File: src/rtl/data_mem_initiator.sv
// data_mem_initiator
//   Load/store initiator for the 128x8 synchronous data memory. Accepts
//   single writes and single/burst reads on a valid/ready request channel,
//   sequences the memory strobes around its one-cycle read latency, and
//   returns read beats on a valid/ready response channel.
//
//   Optional build macro: WRITE_VERIFY_EN
//     Each write is read back and compared; a mismatch sets verifyErr
//     (sticky until reset). Without the macro verifyErr is tied low.
//
// Ports
//   clk, rst_n                      clock, async active-low reset
//   reqValid/reqReady               request handshake
//   reqWrite, reqAddr, reqData      request kind, start line, write data
//   reqLen                          read beats minus 1
//   rspValid/rspReady               response handshake
//   rspData, rspLast                read data, final beat of burst
//   busy                            FSM not idle
//   verifyErr                       sticky write-verify mismatch
//   memRead, memWrite               memory enables
//   lineNumber, memIn, memOut       memory address, write data, read data
module data_mem_initiator #(
  parameter int ADDR_W = 7,
  parameter int DATA_W = 8,
  parameter int LEN_W  = 3
) (
  input  logic              clk,
  input  logic              rst_n,
  input  logic              reqValid,
  output logic              reqReady,
  input  logic              reqWrite,
  input  logic [ADDR_W-1:0] reqAddr,
  input  logic [DATA_W-1:0] reqData,
  input  logic [LEN_W-1:0]  reqLen,
  output logic              rspValid,
  input  logic              rspReady,
  output logic [DATA_W-1:0] rspData,
  output logic              rspLast,
  output logic              busy,
  output logic              verifyErr,
  output logic              memRead,
  output logic              memWrite,
  output logic [ADDR_W-1:0] lineNumber,
  output logic [DATA_W-1:0] memIn,
  input  logic [DATA_W-1:0] memOut
);

  typedef enum logic [2:0] {
    IDLE,
    WR,
    RD_ISSUE,
    RD_CAP,
    RSP
`ifdef WRITE_VERIFY_EN
    ,
    VF_ISSUE,
    VF_CHECK
`endif
  } state_t;

  state_t state, nextState;

  logic [ADDR_W-1:0] addr;
  logic [DATA_W-1:0] data;
  logic [LEN_W-1:0]  count;

  always_ff @(posedge clk or negedge rst_n) begin
    if (!rst_n) state <= IDLE;
    else        state <= nextState;
  end

  always_comb begin
    nextState = state;
    case (state)
      IDLE:     if (reqValid) nextState = reqWrite ? WR : RD_ISSUE;
`ifdef WRITE_VERIFY_EN
      WR:       nextState = VF_ISSUE;
      VF_ISSUE: nextState = VF_CHECK;
      VF_CHECK: nextState = IDLE;
`else
      WR:       nextState = IDLE;
`endif
      RD_ISSUE: nextState = RD_CAP;
      RD_CAP:   nextState = RSP;
      RSP:      if (rspReady) nextState = rspLast ? IDLE : RD_ISSUE;
      default:  nextState = IDLE;
    endcase
  end

  // data is only latched for writes so memIn holds its last written value
  // across reads.
  always_ff @(posedge clk or negedge rst_n) begin
    if (!rst_n) begin
      addr    <= '0;
      data    <= '0;
      count   <= '0;
      rspData <= '0;
      rspLast <= 1'b0;
    end else begin
      case (state)
        IDLE: begin
          if (reqValid) begin
            addr <= reqAddr;
            if (reqWrite) data  <= reqData;
            else          count <= reqLen;
          end
        end
        RD_CAP: begin
          rspData <= memOut;
          rspLast <= (count == '0);
        end
        RSP: begin
          if (rspReady && !rspLast) begin
            addr  <= addr + 1'b1;
            count <= count - 1'b1;
          end
        end
        default: ;
      endcase
    end
  end

`ifdef WRITE_VERIFY_EN
  logic verifyErrReg;

  always_ff @(posedge clk or negedge rst_n) begin
    if (!rst_n)                                   verifyErrReg <= 1'b0;
    else if (state == VF_CHECK && memOut != data) verifyErrReg <= 1'b1;
  end

  assign verifyErr = verifyErrReg;
  assign memRead   = (state == RD_ISSUE) || (state == VF_ISSUE);
`else
  assign verifyErr = 1'b0;
  assign memRead   = (state == RD_ISSUE);
`endif

  // Strobes decode from registered state so reset drops them asynchronously.
  assign memWrite   = (state == WR);
  assign lineNumber = addr;
  assign memIn      = data;
  assign rspValid   = (state == RSP);
  assign busy       = (state != IDLE);
  assign reqReady   = (state == IDLE) && rst_n;

endmodule

File: config.mk
export PLATFORM = ihp-sg13g2
export DESIGN_NAME = data_mem_initiator
export DESIGN_NICKNAME = d
export VERILOG_FILES = /design/src/rtl/data_mem_initiator.sv
export SDC_FILE = /design/constraint.sdc
export NUM_CORES = 1
export LEC_CHECK = 0
export BUFFER_PORTS_ARGS = -buffer_cell sg13g2_buf_4
export CAP_MARGIN = 20
export CORE_MARGIN = 35
export CORE_UTILIZATION = 45
export DETAILED_ROUTE_END_ITERATION = 10
export PLACE_DENSITY = 0.89
export SKIP_CTS_REPAIR_TIMING = 1
export SLEW_MARGIN = 10
export SYNTH_ARGS = -nofsm -noshare
export SYNTH_HDL_FRONTEND = slang
export SYNTH_SLANG_ARGS = --single-unit
File: constraint.sdc
create_clock -name clk -period 1.08 [get_ports clk]
set_clock_uncertainty 0.15 [all_clocks]
set_input_delay 0.054 -clock clk [delete_from_list [all_inputs] [get_ports clk]]
set_output_delay 0.054 -clock clk [all_outputs]
set_load 0.01 [all_outputs]
# Word level (Yosys, flattened, before mapping)
# Index checks and enable logic that the tools add are counted.
dict set report word_totals {
  word_cells 39
  ff_bits 30
  output_inout_bits 30
  in_bits 31
}
dict set report op_classes {
  addsub 2
  n_eq_ne 8
  muxes 12
  n_reduce_logical 11
}
# cell n
set ops {}
lappend ops {{$mux 3} 5}
lappend ops {{$mux 7} 2}
lappend ops {{$pmux 7 s2} 1}
lappend ops {{$pmux 3 s4} 1}
lappend ops {{$add 7x1->7 const B} 1}
lappend ops {{$eq 3x2->1 const B} 2}
lappend ops {{$logic_not 3->1} 2}
lappend ops {{$pmux 3 s2} 1}
lappend ops {{$reduce_and 3->1} 2}
lappend ops {{$mux 2} 2}
lappend ops {{$ne 2x1->1 const B} 2}
lappend ops {{$ne 2x2->1 const B} 2}
lappend ops {{$reduce_and 4->1} 1}
lappend ops {{$eq 3x1->1 const B} 1}
lappend ops {{$eq 3x3->1 const B} 1}
lappend ops {{$reduce_bool 3->1} 1}
lappend ops {{$sub 3x1->3 const B} 1}
lappend ops {{$logic_and 1x1->1} 2}
lappend ops {{$reduce_and 2->1} 1}
lappend ops {{$reduce_bool 2->1} 1}
lappend ops {{$logic_not 1->1} 1}

# Logic depth before layout (Yosys ltp)
# Gate-level depths: netlist (run 1).
dict set report depth {
  depth_word 4
  mapped_depth 6
  ltp_nobuf 5
}

# Least setup slack after synthesis (run 1)
# Ideal clock, no wire load.
dict set report synth_timing {
  kind {register to register}
  start {reg addr[0], in the netlist lineNumber[0]}
  end {reg addr[6], in the netlist lineNumber[6]}
  t_required_ns 0.805
  path_buffers 0
  setup_time_ns 0.125
  synth_period_minus_slack_ns 1.026
  path_stages_with_launch 5
  setup_slack_ns 0.054
  t_arrival_ns 0.751
  path_cell_list {dfrbpq_1 -> and4_1 -> and3_1 -> a21o_1 -> a22oi_1}
}
dict set report synth_between {
  elab_chain_cells 3
}
# item line
set synth_rtl {}
lappend synth_rtl {{from (decl)} 63} ;# logic [ADDR_W-1:0] addr;
lappend synth_rtl {{from (signal assigned)} 103} ;# addr <= reqAddr;
lappend synth_rtl {{from (signal assigned)} 114} ;# addr <= addr + 1'b1;
lappend synth_rtl {{$add 7x1->7} 114}
lappend synth_rtl {{$mux 7} 113} ;# if (rspReady && !rspLast) begin
lappend synth_rtl {{$pmux 7 s2} 100} ;# case (state)
# No other way between the ends. The select of a mux whose other input is x is not followed.
# A chain may end at the register's enable or synchronous reset.

# Worst setup path after layout (run 1)
dict set report layout_timing {
  start {in reqWrite}
  end {reg state[0]}
}
dict set report layout_between {
  elab_chain_cells 3
}
# item line
set layout_rtl {}
lappend layout_rtl {{from (decl)} 31} ;# input logic reqWrite,
lappend layout_rtl {{$mux 2} 75} ;# IDLE: if (reqValid) nextState = reqWrite ? WR : RD_ISSUE;
lappend layout_rtl {{$mux 3} 75}
lappend layout_rtl {{$pmux 3 s4} 74} ;# case (state)
lappend layout_rtl {{to (signal assigned)} 69} ;# else state <= nextState;
lappend layout_rtl {{to (decl)} 61} ;# state_t state, nextState;
# No other way between the ends. The select of a mux whose other input is x is not followed.

==> results of run 1 <==
==> state kept, by name (all words and copies together) (netlist names) <==
register,cells
memIn,8
rspData,8
lineNumber,7
count,3
state,3
rspLast,1
==> path summary, 6_finish.rpt <==
kind | to | slack, ps | from
setup / recovery | state[0]$_DFFE_PN0P_ | -20 | reqWrite
hold / removal | count[1]$_DFFE_PN0P_ | 20 | rst_n
setup reg to reg | count[2]$_DFFE_PN0P_ | 20 | state[1]$_DFFE_PN0P_
hold reg to reg | state[1]$_DFFE_PN0P_ | 160 | state[0]$_DFFE_PN0P_
max in group asynchronous | rspLast$_DFFE_PN0P_ | 470 | rst_n
min in group clk | state[1]$_DFFE_PN0P_ | 40 | reqValid
==> power by group <==
group | switching [mW] | internal, mW
clock network | 0.264 | 0.309
registers | 0.273 | 2.25
logic | 1.02 | 1.27
==> critical path: cells and delay by family <==
family / cells / cell delay [ps]
compound gates: 1 / 60
buf+inv: 3 / 850
simple gates: 1 / 80
==> routing by layer <==
layer   vias up  part of all wire
Metal1      788                 -
Metal4        2             0.056
Metal5        -            0.0019
Metal2      791              0.51
Metal3      100              0.43
==> layout by cell type (no fill, tap or decap), types with 5 or more instances in the layout <==
master	instances
buf_4	70
dlygate4sd3_1	30
dfrbpq_1	26
buf_1	22
mux2_1	16
o21ai_1	15
inv_1	14
nand3_1	10
a22oi_1	8
buf_2	8
nand4_1	5
==> synthesized netlist by cell type (all sizes together) <==
cell    instances
dfrbpq         30
mux2           16
o21ai          15
inv            13
nand3          10
a22oi           8
buf             7
a21oi           6
nand4           5
nor3            5
and2            4
nand3b          4
a21o            3
and3            3
nand2b          2
nor2            2
nor2b           2
and4            1
nand2           1
nor4            1
or2             1
tielo           1
==> logic make-up after synthesis <==
| logic type | Yosys count |
|---|---|
| muxes | 16 |
| buffers and inverters | 20 |
| other | 1 |
| and+or+nand+nor | 41 |
| DFF | 30 |
| AOI/OAI and AO/OA | 32 |
==> through the flow <==
step | utilization | total power, mW | worst slack [ps] | setup TNS, ps | cells
final | 0.8092 | 5.395 | -23.43 | -23.43 | 269
after global routing | 0.8092 | 5.651 | -59.40 | -265.0 | 269
after CTS | 0.6970 | 5.149 | -78.92 | -233.5 | 231
after detailed placement | 0.6714 | 4.566 | -62.68 | -95.80 | 220
after global placement | 0.6714 | 4.441 | 37.91 | 0 | 220
after floorplan | - | 3.405 | 53.98 | 0 | 140
==> area by class of cell <==
type,count,area (sq um)
Fill cell,192,1052
Sequential cell,30,1477
Clock inverter,2,10.89
Timing Repair Buffer,125,1702
Multi-Input combinational cell,89,1060
Inverter,13,76.20
Tie cell,1,7.258
Clock buffer,9,130.6
==> impl_metrics.env, run 1 <==
export IMPL_clk_pin_slew_worst_paths_ps=40
export IMPL_setup_viol=1
export IMPL_muxShareOfSynthArea=0.1080
export IMPL_r2r_cells=7
export IMPL_clkSinkCount=30
export IMPL_ant_nets=0
export IMPL_dieArea_sq_um=21690
export IMPL_grt_busiest_layer="Metal2"
export IMPL_hold_ws_ps=17.47
export IMPL_place_congestion=0.5604
export IMPL_clockRootBuffer="buf_4"
export IMPL_synthXorXnorAreaFrac=0
export IMPL_ys_seq_area_frac=0.5470
export IMPL_drtIter0Drc=84
export IMPL_cts_buffer_depth=2
export IMPL_drt_metal2_wl_um=4476
export IMPL_port_buffers=59
export IMPL_crit_path_end_kind="flop"
export IMPL_cts_max_level=3
export IMPL_metal4_length_um=487
export IMPL_hold_path_class="input pin to async pin"
export IMPL_die_w_um=147.3
export IMPL_netlist_area_sq_um=2687
export IMPL_cp_max_fo=4
export IMPL_syn_area_per_cell_sq_um=19.19
export IMPL_grt_pass1_wl_um=10990
export IMPL_coreArea_sq_um=5516
export IMPL_status="finished with violations"
export IMPL_violations="negative setup slack"
export IMPL_use_metal2=0.1109
export IMPL_num_antenna_cells=0
export IMPL_grt_pass1_vias=1450
export IMPL_grtUsagemetal3=0.07899
export IMPL_slew_headroom=0.9122
export IMPL_power_density_nw_per_um2=1209
export IMPL_synth_area_leaders="dfrbpq_1, mux2_1, o21ai_1, nand3_1, a22oi_1"
export IMPL_insertion_delay_ps=210
export IMPL_routed_wl_um=8740
export IMPL_fin_area_sq_um=4463
export IMPL_grt_antenna_before_repair=0
export IMPL_dp_final_hpwl_um=6395
export IMPL_maxSlewViolCount=0
export IMPL_rows=19
export IMPL_die_h_um=147.3
export IMPL_viasPerCell=6.249
export IMPL_vdd_drop_max_uv=9704
export IMPL_drv_cap=0
export IMPL_first_pass_iters=4
export IMPL_start_kind="input pin"
export IMPL_n_tap_cell=0
export IMPL_setup_ws_ps=-23.43
export IMPL_worst_path_max_delay_cell="dlygate4sd3_1"
export IMPL_fin_crit_sh=1.022
export IMPL_fmax_ghz=0.9063
export IMPL_dpl_cell_area_sq_um=3703
export IMPL_drive_gt1_frac=0.3569
export IMPL_synth_comb_area_leader="simple AND/OR/NAND/NOR gates"
export IMPL_max_slew_worst_pin_slew_ps=220.1
export IMPL_initial_core_util=0.4872
export IMPL_ios=61
export IMPL_critPathKind="input pin to flop"
export IMPL_finalCriticalPeriod_ps=1103
export IMPL_synth_compound_area_frac=0.1194
export IMPL_via_count=1681
export IMPL_yosys_warnings=1
export IMPL_cp_data_required_time_ps=1010
export IMPL_numCtsBuffers=9
export IMPL_rsz0062_at_grt="true"
export IMPL_gr_total_overflow=0
export IMPL_drv_fanout=0
export IMPL_p_leak_nw=116.3
export IMPL_wl_metal3_um=3758
export IMPL_synthCells=140
export IMPL_syn_nets=171
export IMPL_grt_use_total=0.04736
export IMPL_synth_distinct_cells=29
export IMPL_layout_nets=300
export IMPL_cpPeakStageDelay_ps=390
export IMPL_cp_arrival_ps=1040
export IMPL_area_growth_pct=66.10
export IMPL_drc=0
export IMPL_gr_usage_metal4=0.003052
export IMPL_tritoncts="built"
export IMPL_critPathMostFrequentCell="dlygate4sd3_1"
export IMPL_wl_per_cell_um=32.49
export IMPL_crit_chain="dlygate4sd3_1 > buf_4 > a21oi_1 > dlygate4sd3_1 > nor3_1"
export IMPL_grt_max_degree=9
export IMPL_synth_top_area_frac=0.5470
export IMPL_yosys_area_share_simple=0.1573
export IMPL_hold_viol_final=0
export IMPL_synth_seq_cells=30
export IMPL_yosys_area_top_type="dfrbpq_1"
Power figures use the tool's default switching activity.
==> run 2, diff against run 1 <==
- GPL_TIMING_DRIVEN: default -> 0
- SKIP_LAST_GASP: default -> 1
==> impl_metrics.env, run 2 (synthesis gave the netlist of run 1 again) <==
export IMPL_clockRootBuffer="buf_4"
export IMPL_fmax_ghz=0.8730
export IMPL_r2r_end="memIn[1]$_DFFE_PN0P_"
export IMPL_crit_path_end="memIn[1]$_DFFE_PN0P_"
export IMPL_multiInputGateArea_sq_um=1060
export IMPL_r2r_cells=5
export IMPL_grt_antenna_before_repair=0
export IMPL_setup_ws_ps=-65.43
export IMPL_fin_crit_sh=1.061
export IMPL_layout_nets=305
export IMPL_n_tap_cell=0
export IMPL_insertion_delay_ps=220
export IMPL_slew_headroom=0.9024
export IMPL_crit_family="simple AND/OR/NAND/NOR gates"
export IMPL_die_w_um=147.3
export IMPL_setup_viol=31
export IMPL_drv_fanout=0
export IMPL_crit_buf_inv=2
export IMPL_start_kind="flop"
export IMPL_maxSlewViolCount=0
export IMPL_die_h_um=147.3
export IMPL_critPathKind="flop to flop"
export IMPL_gr_total_overflow=0
export IMPL_routed_wl_um=9325
export IMPL_first_pass_iters=4
export IMPL_drv_cap=0
export IMPL_crit_chain="buf_8 > nor3_2 > nand3_1 > buf_4 > mux2_1"
export IMPL_dieArea_sq_um=21690
export IMPL_grt_pass1_vias=1372
export IMPL_ios=61
export IMPL_mostFrequentLayoutCells="buf_4, dlygate4sd3_1, buf_1, dfrbpq_1, mux2_1"
export IMPL_drive_gt1_frac=0.3650
export IMPL_cp_max_fo=8
export IMPL_max_slew_worst_pin_slew_ps=244.8
export IMPL_rsz0062_at_grt="true"
export IMPL_via_count=1662
export IMPL_status="finished with violations"
export IMPL_violations="negative setup slack"
export IMPL_clk_pin_slew_worst_paths_ps=40
export IMPL_drc=0
export IMPL_coreArea_sq_um=5516
export IMPL_seqCellArea_sq_um=1479
export IMPL_p_leak_nw=110.6
export IMPL_clkSinkCount=30
export IMPL_grt_pass1_wl_um=10200
export IMPL_crit_path_end_kind="flop"
export IMPL_startpoint="state[0]$_DFFE_PN0P_"
export IMPL_tritoncts="built"
export IMPL_setup_tns_ps=-1258
export IMPL_dp_final_hpwl_um=5896
export IMPL_worst_path_max_delay_cell="dfrbpq_2"
export IMPL_placed_cells=211
export IMPL_initial_core_util=0.4872
export IMPL_cp_data_required_time_ps=1030
export IMPL_cp_arrival_ps=1090
export IMPL_crit_cells=5
export IMPL_drtIter0Drc=121
export IMPL_grt_use_total=0.04461
export IMPL_numCtsBuffers=9
export IMPL_vdd_drop_max_uv=7039
export IMPL_finalCriticalPeriod_ps=1145
export IMPL_power_density_nw_per_um2=1221
export IMPL_cpPeakStageDelay_ps=230
export IMPL_rr_startpoint="state[0]$_DFFE_PN0P_"
export IMPL_num_antenna_cells=0
export IMPL_hold_path_class="input pin to flop"
export IMPL_num_fill_cells=180
export IMPL_rows=19
export IMPL_port_buffers=59
export IMPL_final_common_cell="buf_4"
export IMPL_cts_buffer_depth=2
export IMPL_area_growth_pct=72.92
export IMPL_grt_max_degree=9
export IMPL_final_cells=274
export IMPL_wl_per_cell_um=34.03
export IMPL_r2r_slack_ps=-70
export IMPL_cts_max_level=3
export IMPL_place_congestion=0.5580
export IMPL_viasPerCell=6.066
export IMPL_ant_nets=0
export IMPL_hold_viol_final=0
[run 2: cell type report]
type | count | area share
inverter | 13 | 0.01679
tie | 1 | 0.001562
clock buffer | 9 | 0.02811
clock inverter | 2 | 0.002343
buffer | 6 | 0.01991
sequential | 30 | 0.3182
timing repair buffer | 124 | 0.3850
multi-input combinational | 89 | 0.2280
[run 2: worst min-delay path, delay by kind of cell]
family	cells	cell delay, ps
buffers and inverters	1	60
AND/OR/NAND/NOR	1	40
AO/OA/AOI/OAI	3	220
[run 2: where the power goes]
part           total [mW]  switching [mW]  internal (mW)
sequential           2.55           0.292           2.26
combinational        2.53            1.06           1.47
clock               0.591           0.281          0.310
[run 2: worst min path at each step]
| stage | endpoint | depth (start not counted) | start | slack, ps |
|---|---|---|---|---|
| floorplan | state[2]$_DFFE_PN0P_ | 1 | rspReady | -10 |
| global placement | state[2]$_DFFE_PN0P_ | 2 | rspReady | 70 |
| detailed placement | state[2]$_DFFE_PN0P_ | 2 | rspReady | 80 |
| CTS | state[2]$_DFFE_PN0P_ | 2 | rspReady | -160 |
| global route | lineNumber[2]$_DFFE_PN0P_ | 5 | reqValid | 20 |
| finish | lineNumber[2]$_DFFE_PN0P_ | 5 | reqValid | 30 |
[run 2: per-layer routing]
metal | wire length (um) | part of all wire | track usage | up-vias
Metal1 | - | - | - | 799
Metal2 | 4837 | 0.52 | 0.1019 | 787
Metal3 | 3889 | 0.42 | 0.07866 | 76
Metal4 | 598 | 0.064 | 0 | 0
Metal5 | 0 | 0 | 0 | -
[run 2: per-stage QoR]
step	util	hold WS (ps)	power, mW	worst slack (ps)	instance area (sq um)
after floorplan	-	-13.39	3.405	53.98	2687
after global placement	0.6424	69.81	4.355	-67.92	3544
after detailed placement	0.6582	76.76	4.457	-379.0	3631
after CTS	0.6839	-156.2	5.040	-391.9	3772
after global routing	0.8424	18.50	5.930	-125.3	4647
final	0.8424	32.88	5.673	-65.43	4647
==> run 3, diff against run 2 <==
- CELL_PAD_IN_SITES_DETAIL_PLACEMENT: default -> 0
- CELL_PAD_IN_SITES_GLOBAL_PLACEMENT: default -> 1
- CORE_UTILIZATION: 45 -> 35
- CTS_CLUSTER_SIZE: default -> 6
- PLACE_DENSITY: 0.89 -> default
- PLACE_DENSITY_LB_ADDON: default -> 0.1
==> impl_metrics.env, run 3 (synthesis gave the netlist of run 1 again) <==
export IMPL_place_congestion=0.5359
export IMPL_insertion_delay_ps=220
export IMPL_dieArea_sq_um=24840
export IMPL_drt_metal2_wl_um=4140
export IMPL_layout_nets=299
export IMPL_ant_nets=0
export IMPL_finalCriticalPeriod_ps=1107
export IMPL_viasPerCell=5.530
export IMPL_tritoncts="built"
export IMPL_drc=0
export IMPL_dp_final_hpwl_um=5991
export IMPL_wl_metal3_um=3582
export IMPL_clockRootBuffer="buf_4"
export IMPL_cp_max_fo=8
export IMPL_cp_arrival_ps=900
export IMPL_critPathKind="flop to output port"
export IMPL_drv_fanout=0
export IMPL_gr_total_overflow=0
export IMPL_max_slew_worst_pin_slew_ps=249.2
export IMPL_clkSinkCount=30
export IMPL_final_common_cell="buf_4"
export IMPL_via_count=1482
export IMPL_setup_ws_ps=-26.79
export IMPL_drtIter0Drc=69
export IMPL_area_growth_pct=67.99
export IMPL_fmax_ghz=0.9035
export IMPL_rsz0062_at_grt="true"
export IMPL_cp_data_required_time_ps=880
export IMPL_slew_headroom=0.9006
export IMPL_violations="negative setup slack"
export IMPL_wl_per_cell_um=29.15
export IMPL_numCtsBuffers=9
export IMPL_port_buffers=59
export IMPL_n_tap_cell=0
export IMPL_mostFrequentLayoutCells="buf_4, dlygate4sd3_1, dfrbpq_1"
export IMPL_vdd_drop_max_uv=5525
export IMPL_num_antenna_cells=0
export IMPL_grt_pass1_wl_um=10290
export IMPL_die_w_um=157.6
export IMPL_die_h_um=157.6
export IMPL_crit_path_end_kind="output port"
export IMPL_drv_cap=0
export IMPL_rows=22
export IMPL_p_leak_nw=216.2
export IMPL_grt_use_total=0.03979
export IMPL_multiInputGateArea_sq_um=1043
export IMPL_hold_viol_final=0
export IMPL_grt_antenna_before_repair=0
export IMPL_drive_gt1_frac=0.3619
export IMPL_fin_util=0.6214
export IMPL_r2r_slack_ps=-30
export IMPL_routed_wl_um=7811
export IMPL_seqCellArea_sq_um=1477
export IMPL_initial_core_util=0.3699
export IMPL_hold_ws_ps=64.42
export IMPL_start_kind="flop"
export IMPL_hold_path_class="input pin to async pin"
export IMPL_metal4_length_um=87
export IMPL_fin_crit_sh=1.025
export IMPL_clk_pin_slew_worst_paths_ps=40
export IMPL_power_density_nw_per_um2=1187
export IMPL_num_fill_cells=372
export IMPL_cts_buffer_depth=2
export IMPL_cts_max_level=3
export IMPL_status="finished with violations"
export IMPL_grt_max_degree=9
export IMPL_setup_viol=10
export IMPL_first_pass_iters=4
export IMPL_ios=61
export IMPL_maxSlewViolCount=0
export IMPL_coreArea_sq_um=7265
export IMPL_grt_pass1_vias=1422
## run 3: cell types whose count changed in the layout (fill, tap and decap cells not counted), sizes merged
| cell | before | now |
|---|---|---|
| buf | 110 | 104 |
## run 3: layout make-up
class                      count  area share
buffer                         6     0.01688
clock buffer                   9     0.02894
clock inverter                 2    0.002412
inverter                      13     0.01768
multi-input combinational     89      0.2311
sequential                    30      0.3272
tie                            1    0.001608
timing repair buffer         118      0.3742
## run 3: power by group
part	total, mW	switching [mW]	internal (mW)
Sequential	2.50	0.252	2.25
Combinational	2.28	0.936	1.34
Clock	0.575	0.265	0.309
## run 3: worst paths after layout
kind / start / endpoint / cells after the start
min in group clk: reqValid / memIn[7]$_DFFE_PN0P_ / 4
max in group asynchronous: rst_n / rspData[1]$_DFFE_PN0P_ / 4
min: rst_n / memIn[7]$_DFFE_PN0P_ / 2
max: state[2]$_DFFE_PN0P_ / memRead / 5
min reg2reg: lineNumber[3]$_DFFE_PN0P_ / lineNumber[3]$_DFFE_PN0P_ / 2
max reg2reg: state[2]$_DFFE_PN0P_ / lineNumber[4]$_DFFE_PN0P_ / 7
## run 3: through the flow
step | setup TNS, ps | instances | power [mW] | instance area, sq um | setup slack, ps
2_1_floorplan | 0 | 140 | 3.405 | 2687 | 53.98
3_3_place_gp | -474.3 | 199 | 4.372 | 3544 | -71.82
3_5_place_dp | -8735 | 211 | 4.452 | 3631 | -404.8
4_1_cts | -9098 | 222 | 5.047 | 3772 | -430.5
5_1_grt | -1302 | 268 | 5.651 | 4514 | -97.88
6_report | -168.8 | 268 | 5.360 | 4514 | -26.79
## run 3: worst max-delay path, stage by stage (launching register included)
cell and delay, ps:
dfrbpq_2 190, buf_8 80, buf_1 110, buf_8 100, nor3_2 90, buf_4 110
## run 3: per-layer routing
layer | part of all wire | global-route usage | vias to the layer above
Metal3 | 0.46 | 0.06694 | 16
Metal5 | 0 | 0 | -
Metal2 | 0.53 | 0.09507 | 684
Metal4 | 0.011 | 0 | 0
Metal1 | - | - | 782
